File: config.mk
export PLATFORM = asap7
export DESIGN_NAME = inst_queue
export DESIGN_NICKNAME = d
export VERILOG_FILES = /design/src/rtl/inst_queue.sv
export SDC_FILE = /design/constraint.sdc
export NUM_CORES = 1
export LEC_CHECK = 0
export BUFFER_PORTS_ARGS = -buffer_cell BUFx2_ASAP7_75t_R
export CELL_PAD_IN_SITES_DETAIL_PLACEMENT = 0
export CELL_PAD_IN_SITES_GLOBAL_PLACEMENT = 1
export CORE_ASPECT_RATIO = 0.5
export CORE_MARGIN = 1.5
export CORE_UTILIZATION = 47
export CORNER = BC
export DETAILED_ROUTE_END_ITERATION = 12
export PLACE_DENSITY_LB_ADDON = 0.1
export REMOVE_ABC_BUFFERS = 1
export SYNTH_ARGS = -nofsm -noshare
export SYNTH_HDL_FRONTEND = slang
export SYNTH_SLANG_ARGS = --single-unit
File: constraint.sdc
# times in ps, capacitances in fF
create_clock -name clk -period 260 [get_ports clk]
set_input_delay 52 -clock clk [delete_from_list [all_inputs] [get_ports clk]]
set_output_delay 52 -clock clk [all_outputs]
set_load 3 [all_outputs]
File: src/rtl/inst_queue.sv
// Fetch-to-decode instruction queue: DEPTH-entry first-word-fall-through FIFO of {pc, npc, inst}; a push is visible at the head one edge later.
// Backpressure: stop is asserted combinationally while full, and fetch holds its triple until stop drops; flush empties the queue on the next edge.
module inst_queue #(
  parameter int DEPTH = 4,
  parameter int PTR_W = $clog2(DEPTH)
) (
  input  logic             clk,
  input  logic             rst_n,
  input  logic             in_valid,
  input  logic [31:0]      in_pc,
  input  logic [31:0]      in_npc,
  input  logic [31:0]      in_inst,
  input  logic             flush,
  input  logic             id_ready,
  output logic             out_valid,
  output logic [31:0]      out_pc,
  output logic [31:0]      out_npc,
  output logic [31:0]      out_inst,
  output logic             stop,
  output logic [PTR_W:0]   count
);

  typedef struct packed {
    logic [31:0] pc;
    logic [31:0] npc;
    logic [31:0] inst;
  } entry_t;

  entry_t           mem [DEPTH];
  entry_t           head;
  logic [PTR_W-1:0] wp;
  logic [PTR_W-1:0] rp;
  logic [PTR_W:0]   cnt;
  logic             push;
  logic             pop;

  assign out_valid = (cnt != '0);
  assign stop      = (cnt == (PTR_W+1)'(DEPTH));
  assign count     = cnt;

  // Full blocks a push even when a pop happens in the same cycle.
  assign push = in_valid & ~stop & ~flush;
  assign pop  = out_valid & id_ready & ~flush;

  always_ff @(posedge clk or negedge rst_n) begin
    if (!rst_n) begin
      wp  <= '0;
      rp  <= '0;
      cnt <= '0;
    end else if (flush) begin
      wp  <= '0;
      rp  <= '0;
      cnt <= '0;
    end else begin
      if (push) wp <= wp + PTR_W'(1);
      if (pop)  rp <= rp + PTR_W'(1);
      if (push && !pop)      cnt <= cnt + (PTR_W+1)'(1);
      else if (pop && !push) cnt <= cnt - (PTR_W+1)'(1);
    end
  end

  // Storage needs no reset: a slot is only read after it has been written.
  always_ff @(posedge clk) begin
    if (push) begin
      mem[wp] <= '{pc: in_pc, npc: in_npc, inst: in_inst};
    end
  end

  // Empty presents an all-zero word, which decode sees as a nop.
  always_comb begin
    head = '0;
    if (out_valid) head = mem[rp];
  end

  assign out_pc   = head.pc;
  assign out_npc  = head.npc;
  assign out_inst = head.inst;

endmodule

==> results of run 1 <==
==> logic make-up after synthesis <==
family	Yosys count
other	1
XOR/XNOR	3
flip-flops	391
AND/OR/NAND/NOR	505
AO/OA/AOI/OAI	778
buffers and inverters	502
==> sequential cells by signal (all words and copies together) (netlist names) <==
| signal | count |
|---|---|
| count | 3 |
| wp | 2 |
| mem | 384 |
| rp | 2 |
==> per-layer routing <==
| metal | track usage, % | vias to the layer above | wire length (um) |
|---|---|---|---|
| M7 | 0 | - | 0 |
| M5 | 2.01 | 0 | 223 |
| M2 | 28.0 | 11640 | 3040 |
| M4 | 1.71 | 207 | 730 |
| M3 | 21.8 | 1225 | 3430 |
| M6 | 0 | 0 | 0 |
| M1 | - | 7857 | - |
==> where the power goes <==
| group | switching, mW | leakage [nW] | internal, mW |
|---|---|---|---|
| sequential | 0.436 | 60.1 | 3.44 |
| combinational | 1.02 | 155 | 1.39 |
| clock | 0.813 | 7.29 | 0.770 |
==> how the worst max path moves through the flow <==
stage                 startpoint      endpoint  depth (start not counted)
5_1_grt        rp[0]$_DFFE_PN0P_   out_npc[24]                          8
3_3_place_gp   rp[0]$_DFFE_PN0P_   out_npc[26]                          6
2_1_floorplan  rp[0]$_DFFE_PN0P_   out_npc[30]                          3
4_1_cts        rp[0]$_DFFE_PN0P_  out_inst[21]                          8
3_5_place_dp   rp[0]$_DFFE_PN0P_   out_npc[26]                          6
6_report       rp[0]$_DFFE_PN0P_    out_pc[24]                          7
==> layout by cell type (no fill, tap or decap), types with 4 or more instances in the layout <==
| cell type | synthesis | final |
|---|---|---|
| DFFHQNx1 | 384 | 384 |
| INVx1 | 293 | 291 |
| OA21x2 | 289 | 289 |
| BUFx2 | 121 | 216 |
| OR3x1 | 199 | 197 |
| OA211x2 | 193 | 193 |
| NAND2x1 | 193 | 180 |
| BUFx6f | 17 | 130 |
| AO21x2 | 114 | 114 |
| AND3x1 | 103 | 101 |
| AOI21x1 | 98 | 98 |
| AO21x1 | 79 | 79 |
| BUFx3 | 41 | 39 |
| BUFx12f | 12 | 32 |
| BUFx16f | 0 | 23 |
| NAND2x2 | 1 | 14 |
| BUFx4f | 13 | 13 |
| DFFASRHQNx1 | 7 | 7 |
| TIEHIx1 | 1 | 7 |
| BUFx4 | 0 | 6 |
| INVx3 | 2 | 5 |
| BUFx8 | 0 | 4 |
| BUFx12 | 0 | 4 |
| BUFx24 | 0 | 4 |
==> layout make-up <==
cell class | count | area (um^2) | share of cell area (%)
multi-input combinational | 1286 | 129 | 40.0
sequential | 391 | 115 | 35.6
timing repair buffer | 444 | 52.6 | 16.3
inverter | 298 | 13.4 | 4.16
clock buffer | 28 | 7.04 | 2.19
tap | 156 | 4.55 | 1.41
clock inverter | 5 | 0.714 | 0.222
tie | 7 | 0.306 | 0.0950
==> stage by stage <==
stage / hold WS (ps) / area, um^2
after floorplan: 35.1 / 256
after global placement: 44.5 / 286
after detailed placement: 44.5 / 286
after CTS: 0.117 / 315
after global routing: 0.560 / 322
final: 1.53 / 322
==> worst max-delay path: stages (launching register included) <==
cell         delay [ps]
DFFASRHQNx1          43
BUFx6f               20
INVx8                11
BUFx24               21
NAND2x1              10
OA211x2              28
OA21x2               18
BUFx6f               13
==> timing repair <==
action | 4_1_cts | 5_1_grt
hold buffers | 94 | 4
pin swaps | 82 | 63
gates resized for setup | 217 | 97
setup endpoints to repair | 97 | 98
setup buffers | 14 | 13
endpoints found under the hold margin | 108 | 4
gates cloned | 26 | 14
==> metrics.md, run 1 <==
| Metric | Value |
|---|---|
| Leakage Power | `223 nW` |
| VDD IR-drop max | `9.57 mV` |
| Top cells by count, synth | `384 x DFFHQNx1, 293 x INVx1, 289 x OA21x2, 199 x OR3x1` |
| Final RePlAce weighted congestion | `0.545` |
| Gr usage total | `11.0%` |
| Max-slew violations | `0` |
| PortBufs | `201` |
| Clock sinks | `391` |
| RSZ-0062 raised after global routing | `yes` |
| Vias/cell | `8.00` |
| Slew HR | `54.0%` |
| Root Driver | `BUFx8` |
| Die width | `37.2 um` |
| Worst Hold End | `mem[1][14]$_DFFE_PP_` |
| PwrDens | `24400 nW/um^2` |
| Placed insts | `2420` |
| Register area share after synthesis | `41.6%` |
| Largest area contributor in the netlist | `DFFHQNx1` |
| Row Count | `62` |
| R2R Setup Slk | `18 ps` |
| Post-synthesis compound-gate area fraction | `30.1%` |
| # DRC | `0` |
| Synth area leaders | `DFFHQNx1 41%, OA21x2 11%, OA211x2 8.2%` |
| Worst r2r dst | `mem[0][62]$_DFFE_PP_` |
| CTS tree | `done` |
| Period utilization | `118%` |
| Final Hold Fails | `0` |
| Setup Viol. Count Final | `96` |
| Post-synthesis xor/xnor area fraction | `0.175%` |
| Routed len/inst | `2.84 um` |
| Vias in the first global route | `18270` |
| Via Count | `20929` |
| Synth unique cells | `36` |
| Final min period | `307 ps` |
| Diode count | `0` |
| Starting Density | `48.1%` |
| Worst-path clk slew | `18 ps` |
| Area share of and/or/nand/nor cells after synthesis | `16.2%` |
| DRT Wirelength | `7420 um` |
| Failing checks | `setup timing` |
| Asr flop ratio synth | `1.79%` |
| Post-Route Skew | `9.44 ps` |
| WS Path Type | `flop to output port` |
| Setup_tns | `-3787 ps` |
| Status | `finished, violations left` |
| R2R cell count | `7` |
| Clock Tree Buf Depth | `3` |
| Critical Path RT | `208 ps` |
| Max-Cap Viols | `0` |
| Layout cell share with drive strength beyond 1 | `45.1%` |
| DP HPWL | `4110 um` |
| ANT nets after route | `0` |
| DR pass1 iterations | `4` |
| Peak Freq | `3260 MHz` |
| Worst hold path class | `input pin to flop` |
| Crit path arrival time | `255 ps` |
| Hold wc startpoint | `in_inst[14]` |
| Largest net degree at the start of global routing | `53` |
| Die Height | `20.1 um` |
| Fillers | `3091` |
| Overall power | `7.87 mW` |
| Worst hold stages | `2` |
| DRT iter0 DRCs | `437` |
| Grt ovf | `0` |
| Cell Area, Synth | `275 um^2` |
| Worst Path Max Fanout | `26` |
| Number of nets in the layout | `2548` |
| CP endpoint kind | `output port` |
| Mapped Cells | `2180` |
| Total CTS buffers | `19` |
| H-tree depth | `1` |
| Die area | `749 um^2` |
| Non-Filler Instances | `2615` |
| Layout Utilization | `56.3%` |
| Final worst slack | `-46.9 ps` |
| Worst-Skew Late Latency | `72 ps` |
| Area share of the leading cell type in the synthesized netlist | `40.7%` |
| Count leader, synth | `DFFHQNx1` |
| Flop and latch count out of synthesis | `391` |
| Mean area per synthesized cell | `0.126 um^2` |
| Core Area | `572 um^2` |
| DP Worst Slack | `1.80 ps` |
| Ports | `202` |
| Startpoint types | `flop` |
| Layout area overhead | `17.0%` |
| Yosys warnings | `1` |
| Worst-Margin Slew | `147 ps` |
| First-pass GRT wire length | `10600 um` |
| Post-synthesis adder-cell area fraction | `0%` |
| Main combinational cell family by area after synthesis | `compound AO/OA/AOI/OAI gates` |
| Reg2reg start | `count[2]$_DFFE_PN0P_` |
| Primary FF master, synth | `DFFHQNx1` |
Note: power is estimated with default switching activity, not from simulation.
==> inputs of run 2 (changes only) <==
- TNS_END_PERCENT: unset -> 10
==> metrics.md, run 2 (same netlist as run 1, synthesis figures left out) <==
| Metric | Value |
|---|---|
| CP Cell Sequence | `BUFx6f, INVx8, BUFx12f, NAND2x1, OA211x2, OA21x2, BUFx6f` |
| Reg2reg start | `count[0]$_DFFE_PN0P_` |
| Worst r2r dst | `mem[3][87]$_DFFE_PP_` |
| Worst-Margin Slew | `147 ps` |
| Die width | `37.2 um` |
| Crit path arrival time | `254 ps` |
| Most frequent cells in the layout | `384 x DFFHQNx1, 291 x INVx1, 289 x OA21x2` |
| Die area | `749 um^2` |
| Final min period | `306 ps` |
| Ports | `202` |
| Core Area | `572 um^2` |
| Diode count | `0` |
| Vias in the first global route | `18236` |
| Layout cell share with drive strength beyond 1 | `44.2%` |
| CP endpoint kind | `output port` |
| Final Hold Fails | `0` |
| Peak Freq | `3270 MHz` |
| Layout Utilization | `55.3%` |
| Root Driver | `BUFx8` |
| PortBufs | `201` |
| CTS tree | `done` |
| PwrDens | `24600 nW/um^2` |
| Failing checks | `setup timing` |
| Hold WS | `3.43 ps` |
| DRT Wirelength | `7200 um` |
| Worst-Skew Late Latency | `72 ps` |
| Starting Density | `48.1%` |
| Slew HR | `54.2%` |
| Period utilization | `118%` |
| CP max stage cell | `DFFASRHQNx1` |
| Max stage delay on crit path | `43 ps` |
| Final worst slack | `-45.6 ps` |
| Vias/cell | `8.03` |
| Placed insts | `2420` |
| Leakage Power | `214 nW` |
| VDD IR-drop max | `9.40 mV` |
| Routed len/inst | `2.77 um` |
| First-pass GRT wire length | `10500 um` |
| CP most frequent cell | `BUFx6f` |
| RSZ-0062 raised after global routing | `yes` |
| Clock Tree Buf Depth | `3` |
| Max-Cap Viols | `0` |
| WS Path Type | `flop to output port` |
| Max-slew violations | `0` |
| Worst Path Max Fanout | `40` |
| Startpoint types | `flop` |
| Critical Path RT | `208 ps` |
| Largest net degree at the start of global routing | `53` |
| Max reg flops | `384` |
| Worst-path clk slew | `16 ps` |
| Post-DP Area | `286 um^2` |
| Gr usage total | `10.9%` |
| Grt ovf | `0` |
| # DRC | `0` |
| Via Count | `20826` |
| Commonest non-fill, non-tap cell in the layout | `DFFHQNx1` |
| Worst hold path class | `input pin to flop` |
| DR pass1 iterations | `4` |
| Row Count | `62` |
| Critical path endpoint | `out_inst[31]` |
| Layout area overhead | `15.0%` |
| Cell area after layout | `317 um^2` |
| Die Height | `20.1 um` |
| Largest Register | `mem` |
| Total CTS buffers | `19` |
| Critical path origin | `rp[0]$_DFFE_PN0P_` |
| R2R Setup Slk | `20 ps` |
| Setup Viol. Count Final | `97` |
| ANT nets after route | `0` |
| Clock sinks | `391` |
| DRT iter0 DRCs | `400` |
| Post-Route Skew | `10.3 ps` |
| Number of nets in the layout | `2528` |
| DP Worst Slack | `1.80 ps` |
| DP HPWL | `4110 um` |
| Status | `finished, violations left` |
| R2R cell count | `6` |
| Final RePlAce weighted congestion | `0.545` |
| Non-Filler Instances | `2595` |
| H-tree depth | `1` |
## run 2: changes by cell type in the layout (fill, tap and decap cells not counted), sizes merged
| cell | before | now |
|---|---|---|
| BUF | 472 | 452 |
## run 2: metal layers
metal	track usage [%]	part of all wire, %	wire [um]	up-vias
M4	1.55	8.5	614	202
M5	2.08	3.3	234	0
M7	0	0	0	-
M1	-	-	-	7817
M3	21.6	46	3330	1179
M2	27.7	42	3010	11628
M6	0	0	0	0
## run 2: report_power, final
| group | internal [mW] | leakage [nW] | total (mW) | switching, mW |
|---|---|---|---|---|
| clock network | 0.769 | 7.29 | 1.58 | 0.809 |
| registers | 3.44 | 60.1 | 3.87 | 0.426 |
| logic | 1.34 | 147 | 2.34 | 0.995 |
## run 2: critical path, delay by kind of cell, from the launching register on
family,cells,cell delay [ps]
AND/OR/NAND/NOR,1,20
flip-flops,1,43
AO/OA/AOI/OAI,2,38
buffers and inverters,4,60
## run 2: worst min-delay path by stage
| stage | startpoint | endpoint | slack (ps) | cells past startpoint |
|---|---|---|---|---|
| global route | in_pc[16] | mem[1][80]$_DFFE_PP_ | 0.6 | 2 |
| finish | in_inst[14] | mem[1][14]$_DFFE_PP_ | 3 | 2 |
| floorplan | rst_n | count[0]$_DFFE_PN0P_ | 35 | 0 |
| detailed placement | mem[0][84]$_DFFE_PP_ | mem[0][84]$_DFFE_PP_ | 45 | 2 |
| CTS | in_inst[14] | mem[1][14]$_DFFE_PP_ | 0.1 | 2 |
| global placement | mem[0][63]$_DFFE_PP_ | mem[0][63]$_DFFE_PP_ | 44 | 2 |
## run 2: what timing repair did
action / CTS / global route
pin swaps: 88 / 76
hold buffers: 94 / 4
endpoints found under the setup margin: 97 / 98
resized for setup: 195 / 45
setup buffers: 13 / 5
hold endpoints to repair: 108 / 4
gates cloned: 22 / 6
## run 2: per-stage QoR
step                power, mW  setup TNS [ps]
global placement         6.07               0
finish                   7.79           -3670
global route             8.00           -4691
CTS                      7.78           -3630
floorplan                5.87         -233951
detailed placement       6.08               0
## run 2: final cells by class
type	instances	area, um^2
Clock inverter	5	0.714
Inverter	298	13.4
Clock buffer	28	7.04
Timing Repair Buffer	424	47.7
Tie cell	7	0.306
Fill cell	3080	256
Sequential cell	391	115
Tap cell	156	4.55
Multi-Input combinational cell	1286	128
==> inputs of run 3 (changes only) <==
- CORE_UTILIZATION: 47 -> 51
- REMOVE_ABC_BUFFERS: 1 -> unset
- clock period: 260 -> 362 ps (I/O delays scaled with it)
==> metrics.md, run 3 (same netlist as run 1, synthesis figures left out) <==
| Metric | Value |
|---|---|
| Worst-Skew Late Latency | `71 ps` |
| Final RePlAce weighted congestion | `0.538` |
| CP max stage cell | `DFFASRHQNx1` |
| Clock sinks | `391` |
| Most frequent cells in the layout | `384 x DFFHQNx1, 291 x INVx1, 289 x OA21x2` |
| Status | `finished, violations left` |
| Root Driver | `BUFx8` |
| Core Area | `532 um^2` |
| R2R Setup Slk | `98 ps` |
| Worst-Margin Slew | `199 ps` |
| Starting Density | `51.8%` |
| Setup_tns | `-57.2 ps` |
| M2 Use GR | `26.5%` |
| M3 Use GR | `19.9%` |
| CTS tree | `done` |
| Clock power frac | `21.0%` |
| VDD IR-drop max | `8.91 mV` |
| Worst Path Max Fanout | `64` |
| Layout cell share with drive strength beyond 1 | `40.6%` |
| Final min period | `371 ps` |
| Period utilization | `103%` |
| DR pass1 iterations | `4` |
| Critical Path RT | `290 ps` |
| Worst r2r dst | `mem[0][75]$_DFFE_PP_` |
| Clock Tree Buf Depth | `3` |
| Max stage delay on crit path | `57 ps` |
| Non-Filler Instances | `2409` |
| Die area | `697 um^2` |
| Crit path arrival time | `299 ps` |
| Die width | `35.9 um` |
| ANT nets after route | `0` |
| Layout Utilization | `54.6%` |
| P_sw | `1.55 mW` |
| Final Hold Fails | `0` |
| DRT iter0 DRCs | `365` |
| # DRC | `0` |
| PwrDens | `18800 nW/um^2` |
| Ports | `202` |
| Worst-path clk slew | `17 ps` |
| Placed insts | `2369` |
| Max reg flops | `384` |
| R2R cell count | `4` |
| Flop pwr share | `51.0%` |
| Final worst slack | `-9.40 ps` |
| Vias in the first global route | `17493` |
| Logic pwr share | `28.0%` |
| Grt ovf | `0` |
| GR peak layer | `M2` |
| Reg2reg start | `count[2]$_DFFE_PN0P_` |
| Gr usage total | `10.4%` |
| Startpoint types | `flop` |
| Max-Cap Viols | `0` |
| Vias/cell | `8.17` |
| Pint | `3.91 mW` |
| Leakage Power | `180 nW` |
| Layout area overhead | `5.39%` |
| Grt M4 use | `1.53%` |
| RSZ-0062 raised after global routing | `yes` |
| Switching share of total power | `28.5%` |
| Diode count | `0` |
| Total CTS buffers | `19` |
| Routed len/inst | `2.60 um` |
| Post-Route Skew | `8.65 ps` |
| First-pass GRT wire length | `9520 um` |
| Via Count | `19693` |
| Setup Viol. Count Final | `14` |
| Row Count | `60` |
| H-tree depth | `1` |
| Commonest non-fill, non-tap cell in the layout | `DFFHQNx1` |
| Peak Freq | `2690 MHz` |
| WS Path Type | `flop to output port` |
| Largest net degree at the start of global routing | `98` |
| Critical path endpoint | `out_inst[29]` |
| Number of nets in the layout | `2347` |
| PortBufs | `201` |
| CP endpoint kind | `output port` |
| DRT Wirelength | `6260 um` |
| Die Height | `19.4 um` |
| DP HPWL | `3570 um` |
| Largest Register | `mem` |
| CP Cell Sequence | `INVx4, BUFx24, OA211x2, OA21x2, BUFx2` |
| Worst hold path class | `input pin to asynchronous set/reset pin` |
| Critical path origin | `rp[0]$_DFFE_PN0P_` |
| Slew HR | `37.9%` |
| Failing checks | `setup timing` |
| Max-slew violations | `0` |
run 3: cell count changes in the layout (fill, tap and decap cells not counted), moves of 2 or more:
cell / before / now
BUFx12f: 18 / 0
BUFx16f: 24 / 17
BUFx2: 220 / 199
BUFx24: 4 / 2
BUFx3: 43 / 20
BUFx4: 3 / 0
BUFx4f: 11 / 4
BUFx6f: 121 / 22
INVx2: 1 / 3
INVx3: 6 / 4
NAND2x1: 191 / 172
NAND2x2: 3 / 22
run 3: cell type report:
cell class,count,area (um^2)
fillers,2981,242
repair buffers,242,20.4
inverters,298,13.3
tie cells,7,0.306
multi-input cells,1286,129
clock buffers,30,7.44
repair inverters,1,0.0583
flip-flops and latches,391,115
well taps,151,4.40
clock inverters,3,0.292
run 3: how the worst min path moves through the flow:
stage / startpoint / to / slack, ps / cells past startpoint
final: rst_n / wp[0]$_DFFE_PN0P_ / 9 / 2
after global routing: rst_n / count[2]$_DFFE_PN0P_ / 7 / 2
after CTS: rst_n / count[1]$_DFFE_PN0P_ / 7 / 2
after detailed placement: mem[0][70]$_DFFE_PP_ / mem[0][70]$_DFFE_PP_ / 45 / 2
after global placement: mem[0][63]$_DFFE_PP_ / mem[0][63]$_DFFE_PP_ / 45 / 2
after floorplan: mem[0][63]$_DFFE_PP_ / mem[0][63]$_DFFE_PP_ / 44 / 2
run 3: through the flow:
| stage | hold slack (ps) | worst slack (ps) | cell area [um^2] | power [mW] |
|---|---|---|---|---|
| floorplan | 43.6 | 121 | 276 | 4.14 |
| global placement | 44.6 | 75.4 | 280 | 4.32 |
| detailed placement | 44.8 | 73.1 | 280 | 4.33 |
| CTS | 7.02 | 3.02 | 288 | 5.44 |
| global route | 6.73 | -18.2 | 290 | 5.61 |
| finish | 9.45 | -9.40 | 290 | 5.46 |
run 3: worst max-delay path, delay by kind of cell (launching register included):
| family | cells | cell delay [ps] |
|---|---|---|
| compound gates | 2 | 64 |
| buf+inv | 3 | 49 |
| flops | 1 | 57 |
run 3: power by group through the flow:
stage | clock network, mW | registers (mW) | logic (mW)
6_report | 1.15 | 2.79 | 1.53
3_3_place_gp | 0 | 2.83 | 1.49
3_5_place_dp | 0 | 2.83 | 1.50
5_1_grt | 1.20 | 2.81 | 1.61
4_1_cts | 1.15 | 2.78 | 1.51
2_1_floorplan | 0 | 2.80 | 1.34
run 3: repair_timing:
action,4_1_cts,5_1_grt
pin swaps,0,35
hold buffers,1,0
hold endpoints to repair,7,0
setup endpoints to repair,13,80
setup buffers,0,5
gates cloned,0,1
gates resized for setup,1,42
run 3: routing by layer:
metal / share of wire [%] / routed length (um)
M2: 42 / 2630
M6: 0 / 0
M7: 0 / 0
M5: 4.4 / 274
M3: 46 / 2860
M4: 7.8 / 491
